--- src/rtl/cube_layer_scheduler.sv ---
`default_nettype none
// ============================================================================
// Module      : cube_layer_scheduler
// Description : Double-buffered 8x8x8 LED cube layer scanner. The front bank
//               is scanned one layer at a time (blank gap, then dwell), while
//               the host fills the back bank. A swap request presents the back
//               bank at the next frame boundary (or immediately when idle).
//               Optional global PWM dimming: define CUBE_PWM_EN.
// Ports       : clk, reset      - clock, synchronous active-high reset
//               enable          - run the scan while high
//               wr_en/wr_addr/wr_data - back-bank byte write (addr=layer*8+row)
//               swap_req        - request to present the back bank
//               brightness      - global duty, used only with CUBE_PWM_EN
//               swap_ack        - 1-cycle pulse in the cycle the swap happens
//               layer_en        - one-hot layer drive, zero when dark
//               col_data        - 64 column bits of the lit layer (row r at 8r)
//               frame_tick      - 1-cycle pulse in the last layer-7 dwell cycle
// Revision    : 1.0 - initial release
// ============================================================================
module cube_layer_scheduler #(
    parameter int DWELL_CYCLES = 6250,  // cycles a layer is lit
    parameter int BLANK_CYCLES = 50     // dark cycles between layers (>= 1)
) (
    input  logic        clk,
    input  logic        reset,
    input  logic        enable,
    input  logic        wr_en,
    input  logic [5:0]  wr_addr,
    input  logic [7:0]  wr_data,
    input  logic        swap_req,
    input  logic [3:0]  brightness,
    output logic        swap_ack,
    output logic [7:0]  layer_en,
    output logic [63:0] col_data,
    output logic        frame_tick
);

    localparam int c_MAX_CYC = (DWELL_CYCLES > BLANK_CYCLES) ? DWELL_CYCLES : BLANK_CYCLES;
    localparam int c_CNT_W   = $clog2(c_MAX_CYC + 1);
    localparam logic [c_CNT_W-1:0] c_DWELL_LAST = c_CNT_W'(DWELL_CYCLES - 1);
    localparam logic [c_CNT_W-1:0] c_BLANK_LAST = c_CNT_W'(BLANK_CYCLES - 1);

    typedef enum logic [1:0] {
        IDLE  = 2'd0,
        BLANK = 2'd1,
        SHOW  = 2'd2
    } state_t;

    state_t               r_state, w_state_n;
    logic [2:0]           r_layer, w_layer_n;
    logic [c_CNT_W-1:0]   r_cnt, w_cnt_n;
    logic                 w_load_cols;
    logic                 w_frame_end;
    logic                 w_swap;
    logic                 w_pwm_on;
    logic                 r_pending;
    logic                 r_front;
    logic [63:0]          r_col;

    // Both banks in one array; the top address bit selects the bank.
    logic [7:0]           r_mem [0:127];

    // ------------------------------------------------------------------
    // Scanner FSM
    // ------------------------------------------------------------------
    always_ff @(posedge clk) begin
        if (reset) begin
            r_state <= IDLE;
            r_layer <= 3'd0;
            r_cnt   <= '0;
        end else begin
            r_state <= w_state_n;
            r_layer <= w_layer_n;
            r_cnt   <= w_cnt_n;
        end
    end

    always_comb begin
        w_state_n   = r_state;
        w_layer_n   = r_layer;
        w_cnt_n     = r_cnt;
        w_load_cols = 1'b0;
        // Frame end is a property of the dwell itself, so a swap still
        // lands even if enable drops in that very cycle.
        w_frame_end = (r_state == SHOW) && (r_layer == 3'd7) && (r_cnt == c_DWELL_LAST);
        case (r_state)
            IDLE: begin
                if (enable) begin
                    w_state_n = BLANK;
                    w_layer_n = 3'd0;
                    w_cnt_n   = '0;
                end
            end
            BLANK: begin
                if (r_cnt == c_BLANK_LAST) begin
                    w_state_n   = SHOW;
                    w_cnt_n     = '0;
                    w_load_cols = 1'b1;
                end else begin
                    w_cnt_n = r_cnt + 1'b1;
                end
            end
            SHOW: begin
                if (r_cnt == c_DWELL_LAST) begin
                    w_state_n = BLANK;
                    w_cnt_n   = '0;
                    w_layer_n = r_layer + 3'd1;
                end else begin
                    w_cnt_n = r_cnt + 1'b1;
                end
            end
            default: w_state_n = IDLE;
        endcase
        if (!enable) begin
            w_state_n   = IDLE;
            w_cnt_n     = '0;
            w_load_cols = 1'b0;
        end
    end

    // ------------------------------------------------------------------
    // Swap handshake: a request in the swap cycle is absorbed by it.
    // ------------------------------------------------------------------
    assign w_swap = r_pending & ((r_state == IDLE) | w_frame_end);

    always_ff @(posedge clk) begin
        if (reset) begin
            r_pending <= 1'b0;
            r_front   <= 1'b0;
        end else if (w_swap) begin
            r_pending <= 1'b0;
            r_front   <= ~r_front;
        end else if (swap_req) begin
            r_pending <= 1'b1;
        end
    end

    // Writes always target the bank that is back before this edge, so a
    // write in the swap cycle ends up in the newly presented bank.
    // Contents survive reset.
    always_ff @(posedge clk) begin
        if (wr_en) begin
            r_mem[{~r_front, wr_addr}] <= wr_data;
        end
    end

    // Column latch: captured once at dwell entry, cleared whenever idle.
    always_ff @(posedge clk) begin
        if (reset || (w_state_n == IDLE)) begin
            r_col <= '0;
        end else if (w_load_cols) begin
            for (int r = 0; r < 8; r++) begin
                r_col[8*r +: 8] <= r_mem[{r_front, r_layer, 3'(r)}];
            end
        end
    end

    // ------------------------------------------------------------------
    // Optional global dimming
    // ------------------------------------------------------------------
`ifdef CUBE_PWM_EN
    logic [3:0] r_pwm_cnt;
    logic [3:0] r_bright;

    always_ff @(posedge clk) begin
        if (reset) begin
            r_pwm_cnt <= 4'd0;
            r_bright  <= 4'd0;
        end else if (w_load_cols) begin
            r_pwm_cnt <= 4'd0;
            r_bright  <= brightness;
        end else if (r_state == SHOW) begin
            r_pwm_cnt <= r_pwm_cnt + 4'd1;
        end
    end

    assign w_pwm_on = (r_pwm_cnt < r_bright);
`else
    // Brightness has no effect in this build; the layer is lit all dwell.
    assign w_pwm_on = 1'b1 | (^brightness);
`endif

    // ------------------------------------------------------------------
    // Outputs
    // ------------------------------------------------------------------
    assign layer_en   = ((r_state == SHOW) && w_pwm_on) ? (8'd1 << r_layer) : 8'd0;
    assign col_data   = r_col;
    assign swap_ack   = w_swap & ~reset;
    assign frame_tick = w_frame_end & ~reset;

endmodule
`default_nettype wire

--- config.mk ---
export PLATFORM = asap7
export DESIGN_NAME = cube_layer_scheduler
export DESIGN_NICKNAME = d
export VERILOG_FILES = /design/src/rtl/cube_layer_scheduler.sv
export SDC_FILE = /design/constraint.sdc
export NUM_CORES = 1
export LEC_CHECK = 0
export ABC_AREA = 1
export BUFFER_PORTS_ARGS = -buffer_cell BUFx2_ASAP7_75t_R
export CORE_ASPECT_RATIO = 0.9
export CORE_MARGIN = 1
export CORE_UTILIZATION = 45
export CORNER = WC
export DETAILED_ROUTE_END_ITERATION = 10
export GPL_TIMING_DRIVEN = 1
export PLACE_DENSITY = 0.74
export SYNTH_ARGS = -nofsm -noshare
export SYNTH_HDL_FRONTEND = slang
export SYNTH_SLANG_ARGS = --single-unit
--- constraint.sdc ---
# times in ps, capacitances in fF
create_clock -name clk -period 970 [get_ports clk]
set_input_delay 194 -clock clk [delete_from_list [all_inputs] [get_ports clk]]
set_output_delay 194 -clock clk [all_outputs]
set_load 1 [all_outputs]
Yosys cells after proc, flatten, opt, wreduce, memory -nomap -nowiden
Memory sizes are Yosys's and may differ from the RTL's. A register that Yosys moved wholly into a read port is not among the register bits.
Cells that the tools add are included.
{"block": "totals", "ff_bits": 20, "ram_bits": 1024, "inputBits": 23, "output_inout_bits": 74, "word_cells": 49, "mem_count": 1}
{"block": "classes", "n_addsub": 2, "n_eq_ne": 7, "shifts": 1, "n_mux": 16, "n_bitwise": 7, "n_reduce_logical": 10}
{"memory": "r_mem", "words": 128, "width": 8, "rd": 8, "rd_ports_with_merged_regs": 8, "wr": 1, "line_no": "61", "text": "logic [7:0] r_mem [0:127];"}
{"cell": "$pmux W13 S3", "n": 1}
{"cell": "$mux W13", "n": 2}
{"cell": "$add A13 B1 Y13 const B", "n": 1}
{"cell": "$eq A13 B13 Y1 const B", "n": 1}
{"cell": "$eq A13 B6 Y1 const B", "n": 1}
{"cell": "$mux W8", "n": 1}
{"cell": "$shl A1 B3 Y8 const A", "n": 1}
{"cell": "$mux W2", "n": 3}
{"cell": "$mux W3", "n": 2}
{"cell": "$pmux W2 S3", "n": 1}
{"cell": "$pmux W3 S2", "n": 1}
{"cell": "$mux W1", "n": 5}
{"cell": "$logic_not A2 Y1", "n": 2}
{"cell": "$reduce_or A2 Y1", "n": 2}
{"cell": "$add A3 B1 Y3 const B", "n": 1}
{"cell": "$and A1 B1 Y1", "n": 3}
{"cell": "$eq A3 B3 Y1 const B", "n": 1}
{"cell": "$not A1 Y1", "n": 3}
{"cell": "$reduce_and A3 Y1", "n": 1}
{"cell": "$reduce_bool A3 Y1", "n": 1}
{"cell": "$eq A2 B1 Y1 const B", "n": 1}
{"cell": "$eq A2 B2 Y1 const B", "n": 1}
{"cell": "$logic_and A1 B1 Y1", "n": 2}
{"cell": "$ne A2 B1 Y1 const B", "n": 1}
{"cell": "4 further kinds", "n": 4}

Depth between registers and ports, before layout
Gate-level depths: netlist of the first run.
{"block": "logic_depth", "word_depth": 6, "depth_mapped": 11}

Worst setup path before layout of the first run
No wires, ideal clock.
{"block": "synth_timing", "path_type": "reg2out", "startpoint": "register r_layer[0]", "endpoint": "output swap_ack", "arrival_ps": 332.2, "t_required_ps": 776.0, "path_slack_ps": 443.8, "path_stages_with_launch": 9, "n_path_buf": 2, "cell_sequence": "DFFHQNx1 -> BUFx2 -> BUFx3 -> NOR2x1 -> INVx1 -> NOR2x1 -> NAND3x1 -> AOI21x1 -> AND2x2"}
{"block": "synth_via", "elab_chain_cells": 6}
{"element": "from (decl)", "line_no": "50", "text": "logic [2:0] r_layer, w_layer_n;"}
{"element": "from (signal assigned)", "line_no": "73", "text": "r_layer <= w_layer_n;"}
{"element": "$eq A3 B3 Y1", "line_no": "85", "text": "w_frame_end = (r_state == SHOW) && (r_layer == 3'd7) && (r_cnt == c_DWELL_LAST);"}
{"element": "$logic_and A1 B1 Y1 (2 in a row)", "line_no": "85"}
{"element": "$or A1 B1 Y1", "line_no": "124", "text": "assign w_swap = r_pending & ((r_state == IDLE) | w_frame_end);"}
{"element": "$and A1 B1 Y1", "line_no": "124"}
{"element": "$and A1 B1 Y1", "line_no": "188", "text": "assign swap_ack = w_swap & ~reset;"}
{"element": "to (decl)", "line_no": "32", "text": "output logic swap_ack,"}
No other way between the ends.

Worst setup path in the final report of the first run
{"block": "layout_timing", "startpoint": "register r_layer[2]", "endpoint": "output swap_ack"}
The elaborated chain is that of the path after synthesis.

==> summary.txt, run 1 <==
Critical path
  • Crit path kind: reg2out
  • Crit end category: output port
  • Crit-path cells: INVx6 > NAND3x1 > NOR2x1 > NAND3x1 > AOI21x1 > AND2x2 > BUFx2
  • Most frequent CP cell: NAND3x1
  • Slowest-stage cell, CP: DFFHQNx3
  • WP data arrival: 646 ps
  • Startpoint Class: flip-flop
  • Delay of the slowest critical-path stage: 164 ps
  • Crit path required time: 776 ps
  • Crit Path Max Fanout: 36
  • R2r setup slk: 250 ps

Clock network
  • # H-tree levels: 2
  • CTS tree: built
  • Clk sink count: 1108
  • Clock root cell: BUFx16f
  • Cts bufs inserted: 58
  • CTS max path bufs: 3
  • Hold_buf cts: 0
  • Post-CTS Setup Inserts: 0
  • Clk slew on worst S/H paths: 22 ps
  • Worst-skew pair later-pin latency: 136 ps
  • CTS resizes: 0

Power
  • Power Density: 2790 nW/um^2
  • Peak supply drop: 2.18 mV
  • Leak: 11200 nW

Synthesis
  • Mapped cell area: 860 sq um
  • Leading area contributor after synthesis: DFFHQNx1
  • Synth top area share: 37.6%
  • Syn Area/Cell: 0.120 sq um
  • Ys async rst share: 0%
  • Top post-synthesis cells by area: DFFHQNx1 (38%), NAND2x1 (11%), NOR2x1 (11%)
  • #FFs+latches synth: 1108
  • Ys Warns: 1
  • Cell count after synthesis: 7188
  • Main flop type after synthesis: DFFHQNx1
  • Synth cell types: 32
  • Syn_nets: 7211
  • Register area share after synthesis: 37.6%

Cells and area
  • Post-route insts no fill: 7368
  • Final net count: 6961
  • Most frequent cells in the layout: INVx1 (1114), DFFHQNx1 (1104), NAND2x1 (1075)
  • # fillers: 9095
  • Diodes inserted: 0
  • Sequential cell area: 323 sq um
  • Commonest non-fill, non-tap cell in the layout: INVx1
  • Synth-to-layout area growth: 1.90%
  • Area occupied by multi-input gates: 442 sq um
  • Share of cells above drive strength 1: 8.17%

Global routing
  • Wire length of the first global-routing pass: 26700 um
  • Vias in the first global route: 49617
  • Largest net degree at the start of global routing: 79
  • All-Layer GR Usage: 9.88%
  • GR Overflow Total: 0

Route
  • Routed wl M4: 1660 um
  • M3 routed WL: 8510 um
  • Final ANT Viol Nets: 0
  • Drt pass-1 iters: 4
  • M2 WL: 7010 um
  • Routed wire length: 17500 um
  • Post-route DRC: 0
  • Drt initial violations: 1085
  • Wire per inst: 2.37 um
  • Vias per inst: 7.46
  • Via total after detailed routing: 54966

Timing
  • Worst slew pin tran: 289 ps
  • Post-route clock period utilization: 86.6%
  • Skew final: 14.3 ps
  • Setup TNS: 0 ps
  • Slew headroom: 9.54%
  • RSZ-0062 raised after global routing: false
  • Pins Over Slew Limit: 0
  • Setup-failing EPs final: 0
  • Minimum clock period: 840 ps
  • Fmax achieved: 1190 MHz
  • Final hold violation count: 0

Placement
  • PortBufs: 92
  • Post-DP HPWL: 11200 um
  • Post-Place Cells: 7261
  • RD Place Congestion: 0.556

Die
  • Row Count: 153
  • Initial Util: 45.2%
  • Top-level I/O count: 97
  • DIE HEIGHT: 43.5 um
  • Overall die area: 2090 sq um
  • CORE AREA: 1900 sq um
  • Die X: 48.1 um

Outcome
  • Status: finished clean

Worst hold path
  • Worst Hold Class: reg2reg

Run
  • MaxCap Viol Count: 0
-- synthesized netlist by cell type, drive strengths merged (4+ instances only) --
cell	instances
NAND2	1175
NOR2	1133
INV	1128
DFFHQN	1108
AO21	1031
AOI21	649
BUF	499
OAI21	330
NOR3	69
AND3	24
AND2	23
NAND3	8
XOR2	4
-- per-stage QoR --
stage          power (mW)  worst slack (ps)  hold WS, ps  instance area, sq um  utilization, %
6_report             2.44               130         98.3                   876            46.1
5_1_grt              2.49               110         92.8                   876            46.1
4_1_cts              2.44               119         80.5                   876            46.1
3_5_place_dp         1.54               282         97.5                   844            44.4
3_3_place_gp         1.53               282         97.8                   844            44.4
2_1_floorplan        1.51               444         95.9                   860               -
-- state kept, by name, indices dropped and copies added, names as in the netlist --
signal / flops
r_cnt: 13
r_state: 2
r_front: 1
col_data: 64
r_layer: 3
r_mem: 1024
r_pending: 1
-- report_power, final --
| group | internal (mW) | switching, mW | total (mW) |
|---|---|---|---|
| Combinational | 0.0975 | 0.163 | 0.268 |
| Sequential | 1.21 | 0.0233 | 1.24 |
| Clock | 0.564 | 0.372 | 0.937 |
| Total | 1.87 | 0.559 | 2.44 |
-- path summary, 6_finish.rpt --
path,from,to,cells past startpoint
max,r_layer[2],swap_ack,7
min reg2reg,r_mem[87][1],r_mem[87][1],2
min,r_mem[87][1],r_mem[87][1],2
max reg2reg,r_layer[1],col_data[62],7
-- critical path, delay by kind of cell (launching register included) --
kind | cells | cell delay [ps]
compound gates | 1 | 32
buf+inv | 2 | 108
flops | 1 | 164
simple gates | 4 | 195
-- final cells by class --
type	instances	area share (%)
Multi-Input combinational cell	4453	50.5
Sequential cell	1108	36.9
Inverter	1128	5.74
Clock buffer	98	3.59
Timing Repair Buffer	189	1.93
Tap cell	383	1.28
Clock inverter	9	0.0866
-- cells by family (layout without fill, tap and decap cells) --
| group | Yosys count | count (layout) | share of synthesized area [%] |
|---|---|---|---|
| xor gates and xnor gates | 6 | 6 | 0.112 |
| and+or+nand+nor | 2434 | 2434 | 27.5 |
| AOI/OAI and AO/OA | 2013 | 2013 | 23.8 |
| buffers and inverters | 1627 | 1424 | 11.0 |
| DFF | 1108 | 1108 | 37.6 |
-- routing by layer --
metal  part of all wire [%]  global-route usage [%]  vias up
M1                        -                       -    21543
M2                       40                    24.8    30491
M3                       49                    20.4     2745
M4                      9.5                    1.54      185
M5                      1.6                    1.26        2
M6                        0                       0        0
M7                        0                       0        -
No activity file was read; power rests on OpenSTA's default activity.
==> run 2, diff against run 1 <==
- PLACE_DENSITY: 0.74 -> default
==> run 2 against run 1 <==
- fmax fell by 2.4%
- final cell count is 0.14% higher
- core utilization is 0.17 points higher
- clock skew shrank 1.7 ps
- first-iteration DRC count decreased by 27%
- critical endpoint unchanged
- via count fell by 1.8%
- hold slack lost 0.23 ps
- non-clock buffer count increased by 3
- design area grew 0.37%
- sequential share of layout area down 0.14 points
==> summary.txt, run 2 (same netlist as run 1, synthesis figures left out) <==
Critical path
  • Crit-path leading delay family: simple AND/OR/NAND/NOR gates (unchanged)
  • Startpoint Class: flip-flop (unchanged)
  • Crit path to: swap_ack (unchanged)
  • Crit end category: output port (unchanged)
  • Crit Path Max Fanout: 32 (was 36)
  • Worst r2r src: r_layer[0] (was r_layer[1])
  • Delay of the slowest critical-path stage: 171 ps (was 164 ps)
  • Worst path bufs/invs: 2 (unchanged)
  • Reg2reg end: col_data[38] (was col_data[62])
  • Crit path from: r_layer[2] (unchanged)
  • WP data arrival: 667 ps (was 646 ps)
  • Crit-path cells: INVx6 > NAND3x1 > NOR2x1 > NAND3x1 > AOI21x1 > AND2x2 > BUFx2 (unchanged)
  • Crit path required time: 776 ps (about the same)
  • Reg2Reg Depth: 8 (was 7)
  • Slowest-stage cell, CP: DFFHQNx3 (unchanged)
  • R2r setup slk: 232 ps (was 250 ps)
  • Worst path depth: 7 (unchanged)
  • Crit path kind: reg2out (unchanged)
  • Most frequent CP cell: NAND3x1 (unchanged)

Clock network
  • Hold_buf cts: 0 (unchanged)
  • Clk sink count: 1108 (unchanged)
  • CTS tree: built (unchanged)
  • # H-tree levels: 3 (was 2)
  • Clock root cell: BUFx16f (unchanged)
  • Cts bufs inserted: 66 (was 58)
  • Worst-skew pair later-pin latency: 131 ps (was 136 ps)
  • CTS max path bufs: 3 (unchanged)
  • Post-CTS Setup Inserts: 0 (unchanged)
  • Clk slew on worst S/H paths: 22 ps (about the same)
  • CTS resizes: 0 (unchanged)

Global routing
  • Largest net degree at the start of global routing: 94 (was 79)
  • Vias in the first global route: 48375 (was 49617)
  • GR Overflow Total: 0 (unchanged)
  • Wire length of the first global-routing pass: 26900 um (was 26700 um)
  • All-Layer GR Usage: 10.1% (was 9.88%)

Timing
  • Fmax achieved: 1160 MHz (was 1190 MHz)
  • Final hold violation count: 0 (unchanged)
  • Hold Slack: 98.1 ps (was 98.3 ps)
  • Post-route clock period utilization: 88.8% (was 86.6%)
  • RSZ-0062 raised after global routing: false (unchanged)
  • Minimum clock period: 861 ps (was 840 ps)
  • Setup TNS: 0 ps (unchanged)
  • Slew headroom: 12.4% (was 9.54%)
  • Pins Over Slew Limit: 0 (unchanged)
  • Worst slew pin tran: 280 ps (was 289 ps)
  • Setup-failing EPs final: 0 (unchanged)
  • Skew final: 12.6 ps (was 14.3 ps)

Cells and area
  • Share of cells above drive strength 1: 8.31% (was 8.17%)
  • Number of flip-flops in the largest register: 1024 (unchanged)
  • Final net count: 6972 (was 6961)
  • Most frequent cells in the layout: INVx1 (1114), DFFHQNx1 (1104), NAND2x1 (1075) (unchanged)
  • Synth-to-layout area growth: 2.28% (was 1.90%)
  • Commonest non-fill, non-tap cell in the layout: INVx1 (unchanged)
  • # fillers: 9902 (was 9095)
  • Diodes inserted: 0 (unchanged)
  • Biggest register: r_mem (unchanged)

Route
  • Vias per inst: 7.31 (was 7.46)
  • Drt initial violations: 794 (was 1085)
  • Final ANT Viol Nets: 0 (unchanged)
  • Via total after detailed routing: 53954 (was 54966)
  • Drt pass-1 iters: 4 (unchanged)
  • Wire per inst: 2.41 um (was 2.37 um)
  • Routed wire length: 17800 um (was 17500 um)
  • Post-route DRC: 0 (unchanged)

Die
  • Row Count: 153 (unchanged)
  • Die X: 48.1 um (unchanged)
  • Overall die area: 2090 sq um (unchanged)
  • CORE AREA: 1900 sq um (unchanged)
  • DIE HEIGHT: 43.5 um (unchanged)
  • Initial Util: 45.2% (unchanged)
  • Top-level I/O count: 97 (unchanged)

Outcome
  • Status: finished clean (unchanged)

Placement
  • Post-DP HPWL: 11200 um (about the same)
  • RD Place Congestion: 0.549 (was 0.556)
  • PortBufs: 92 (unchanged)

Power
  • Total Power: 2.50 mW (was 2.44 mW)
  • Leak: 11300 nW (was 11200 nW)
  • Power Density: 2840 nW/um^2 (was 2790 nW/um^2)
  • Peak supply drop: 1.26 mV (was 2.18 mV)

Run
  • MaxCap Viol Count: 0 (unchanged)

Worst hold path
  • Worst Hold Class: reg2reg (unchanged)
-- run 2: cell count changes in the layout (fill, tap and decap cells not counted), moves of 2 or more --
cell | before | now
BUFx2 | 126 | 132
INVx3 | 7 | 4
BUFx24 | 58 | 61
BUFx3 | 18 | 16
BUFx5 | 39 | 41
BUFx4f | 16 | 13
BUFx16f | 5 | 9
-- run 2: tightest hold or removal path: cells and delay by family, from the launching register on --
kind	cells	cell delay (ps)
AOI/OAI and AO/OA	1	31
DFF	1	71
buffers and inverters	1	16
-- run 2: cell type report --
cell class | count | area (sq um) | share of cell area [%]
clock buffer | 106 | 34.1 | 3.88
clock inverter | 8 | 1.04 | 0.118
inverter | 1128 | 50.3 | 5.72
multi-input combinational | 4453 | 442 | 50.3
sequential | 1108 | 323 | 36.8
tap | 383 | 11.2 | 1.27
timing repair buffer | 192 | 17.2 | 1.96
-- run 2: report_power, final --
group | switching (mW) | internal, mW | total (mW)
combinational | 0.161 | 0.0974 | 0.266
sequential | 0.0230 | 1.21 | 1.24
clock | 0.385 | 0.613 | 0.998
total | 0.569 | 1.92 | 2.50
-- run 2: through the flow --
stage	std cells	util, %	worst slack (ps)	area, sq um
floorplan	7188	-	444	860
global placement	7264	44.4	235	844
detailed placement	7264	44.4	236	844
CTS	7378	46.3	97.9	879
global route	7378	46.3	75.2	879
finish	7378	46.3	109	879
-- run 2: routing by layer --
metal	up-vias	GRT usage, %	part of all wire (%)	wire (um)
M3	1986	20.2	47	8430
M6	0	0	0	0
M7	-	0	0	0
M1	21563	-	-	-
M5	0	1.24	1.5	275
M4	189	1.51	6.0	1080
M2	30216	26.2	45	8010
-- run 2: worst min path at each step --
stage | startpoint | endpoint | slack [ps] | depth (start not counted)
2_1_floorplan | r_mem[0][5] | r_mem[0][5] | 96 | 2
3_3_place_gp | r_mem[51][4] | r_mem[51][4] | 98 | 2
3_5_place_dp | r_mem[54][6] | r_mem[54][6] | 97 | 2
4_1_cts | reset | r_front | 88 | 2
5_1_grt | swap_req | r_pending | 95 | 3
6_report | r_mem[107][0] | r_mem[107][0] | 98 | 2
==> run 3, diff against run 2 <==
- CTS_BUF_LIST: default -> BUFx4_ASAP7_75t_R
==> run 3 against run 2 <==
- via count up 1.8%
- flip-flop and latch count is the same
- design area decreased by 0.11%
- die area is the same
- clock-buffer cell count rose by 210
- combinational power about the same
- sequential power hardly changed
==> summary.txt, run 3 (same netlist as run 1, synthesis figures left out) <==
Critical path
  • Worst r2r src: r_layer[0] (unchanged)
  • Crit path required time: 776 ps (about the same)
  • Slowest-stage cell, CP: DFFHQNx3 (unchanged)
  • Crit end category: output port (unchanged)
  • Crit path kind: reg2out (unchanged)
  • Crit path from: r_layer[0] (was r_layer[2])
  • WP data arrival: 675 ps (was 667 ps)
  • Startpoint Class: flip-flop (unchanged)
  • Crit path to: swap_ack (unchanged)
  • Reg2Reg Depth: 8 (unchanged)
  • Most frequent CP cell: NOR2x1 (was NAND3x1)
  • Crit Path Max Fanout: 27 (was 32)
  • Crit-path leading delay family: flip-flops (was simple AND/OR/NAND/NOR gates)
  • Delay of the slowest critical-path stage: 187 ps (was 171 ps)
  • R2r setup slk: 217 ps (was 232 ps)
  • Worst path depth: 7 (unchanged)
  • Crit-path cells: NOR2x1 > INVx1 > NOR2x1 > NAND3x1 > AOI21x1 > AND2x2 > BUFx2 (was INVx6 > NAND3x1 > NOR2x1 > NAND3x1 > AOI21x1 > AND2x2 > BUFx2)
  • Worst path bufs/invs: 2 (unchanged)
  • Reg2reg end: col_data[38] (unchanged)

Cells and area
  • Final net count: 7110 (was 6972)
  • Cell area after layout: 878 sq um (was 879 sq um)
  • Diodes inserted: 0 (unchanged)
  • Commonest non-fill, non-tap cell in the layout: INVx1 (unchanged)
  • Share of cells above drive strength 1: 11.2% (was 8.31%)
  • Biggest register: r_mem (unchanged)
  • Synth-to-layout area growth: 2.16% (was 2.28%)
  • Most frequent cells in the layout: INVx1 (1114), DFFHQNx1 (1104), NAND2x1 (1075) (unchanged)
  • Number of flip-flops in the largest register: 1024 (unchanged)

Power
  • Sw power: 0.575 mW (was 0.569 mW)
  • Peak supply drop: 0.844 mV (was 1.26 mV)
  • Comb pwr share: 11.4% (was 10.6%)
  • Sw frac: 24.5% (was 22.8%)
  • Power Density: 2670 nW/um^2 (was 2840 nW/um^2)
  • Leak: 11100 nW (was 11300 nW)
  • Internal power: 1.76 mW (was 1.92 mW)
  • Clk pwr share: 36.1% (was 39.9%)
  • Share of power burned in registers: 52.6% (was 49.4%)

Route
  • Drt pass-1 iters: 6 (was 4)
  • Vias per inst: 7.22 (was 7.31)
  • Wire per inst: 2.37 um (was 2.41 um)
  • Via total after detailed routing: 54901 (was 53954)
  • Routed wire length: 18000 um (was 17800 um)
  • Post-route DRC: 0 (unchanged)
  • Drt initial violations: 838 (was 794)
  • Final ANT Viol Nets: 0 (unchanged)

Placement
  • PortBufs: 92 (unchanged)
  • Post-DP HPWL: 11200 um (unchanged)
  • Post-Place Worst Slack: 236 ps (unchanged)
  • Area after DPL: 844 sq um (unchanged)
  • RD Place Congestion: 0.549 (unchanged)

Clock network
  • Cts bufs inserted: 197 (was 66)
  • CTS max path bufs: 3 (unchanged)
  • Clock root cell: BUFx4 (was BUFx16f)
  • # H-tree levels: 4 (was 3)
  • CTS tree: built (unchanged)
  • Worst-skew pair later-pin latency: 202 ps (was 131 ps)
  • CTS resizes: 0 (unchanged)
  • Clk sink count: 1108 (unchanged)
  • Clk slew on worst S/H paths: 28 ps (was 22 ps)

Timing
  • Worst Slack Setup Final: 101 ps (was 109 ps)
  • Fmax achieved: 1150 MHz (was 1160 MHz)
  • Worst slew pin tran: 285 ps (was 280 ps)
  • Slew headroom: 10.9% (was 12.4%)
  • Pins Over Slew Limit: 0 (unchanged)
  • Final hold violation count: 0 (unchanged)
  • Setup-failing EPs final: 0 (unchanged)
  • Setup TNS: 0 ps (unchanged)
  • Skew final: 19.7 ps (was 12.6 ps)
  • Post-route clock period utilization: 89.6% (was 88.8%)
  • RSZ-0062 raised after global routing: false (unchanged)
  • Minimum clock period: 869 ps (was 861 ps)

Die
  • Overall die area: 2090 sq um (unchanged)
  • CORE AREA: 1900 sq um (unchanged)
  • DIE HEIGHT: 43.5 um (unchanged)
  • Initial Util: 45.2% (unchanged)
  • Die X: 48.1 um (unchanged)
  • Row Count: 153 (unchanged)
  • Top-level I/O count: 97 (unchanged)

Global routing
  • All-Layer GR Usage: 10.3% (was 10.1%)
  • Largest net degree at the start of global routing: 94 (unchanged)
  • GR Overflow Total: 0 (unchanged)
  • Wire length of the first global-routing pass: 27300 um (was 26900 um)
  • Vias in the first global route: 49679 (was 48375)

Run
  • MaxCap Viol Count: 0 (unchanged)

Outcome
  • Status: finished clean (unchanged)

Worst hold path
  • Worst Hold Class: in2reg (was reg2reg)
[run 3: cell type report]
| type | count | area, sq um |
|---|---|---|
| fillers | 10134 | 1020 |
| multi-input cells | 4453 | 442 |
| flip-flops and latches | 1108 | 323 |
| inverters | 1128 | 50.3 |
| clock buffers | 316 | 32.3 |
| repair buffers | 199 | 17.7 |
| well taps | 383 | 11.2 |
| clock inverters | 22 | 1.37 |
[run 3: worst reg2reg max path, stage delays in order, from the launching register on]
cell and delay (ps):
DFFHQNx3 187, BUFx5 133, BUFx5 164, NAND2x1 65, AOI21x1 26, OAI21x1 24, AOI21x1 51, NOR3x2 51
NOR2x2 19
[run 3: power groups by stage]
stage / Combinational (mW) / Sequential, mW / Clock [mW]
final: 0.267 / 1.23 / 0.846
after global routing: 0.282 / 1.24 / 0.902
after CTS: 0.267 / 1.23 / 0.857
after detailed placement: 0.265 / 1.27 / 0
after global placement: 0.263 / 1.27 / 0
after floorplan: 0.246 / 1.27 / 0
[run 3: worst min path at each step]
stage                            start            to  slack, ps  depth (start not counted)
after global routing             reset       r_front         19                          3
after global placement    r_mem[51][4]  r_mem[51][4]         98                          2
after detailed placement  r_mem[54][6]  r_mem[54][6]         97                          2
final                            reset       r_front         50                          3
after CTS                        reset       r_front          6                          2
after floorplan            r_mem[0][5]   r_mem[0][5]         96                          2
[run 3: per-layer routing]
layer,vias up,routed length (um),GRT usage (%)
M1,21934,-,-
M2,30527,8040,26.2
M3,2115,8390,20.1
M4,325,1250,2.15
M5,0,337,1.60
M6,0,0,0
M7,-,0,0
[run 3: timing repair]
action | CTS | global route
hold buffers | 0 | 2
setup endpoints to repair | 0 | 1
setup buffers | 0 | 5
endpoints found under the hold margin | 0 | 4
[run 3: through the flow]
step           utilization (%)  power (mW)  hold WS [ps]  std cells
2_1_floorplan                -        1.51          95.9       7188
3_3_place_gp              44.4        1.54          97.7       7264
3_5_place_dp              44.4        1.54          97.5       7264
4_1_cts                   46.2        2.36          6.31       7602
5_1_grt                   46.2        2.42          18.7       7609
6_report                  46.2        2.35          50.4       7609
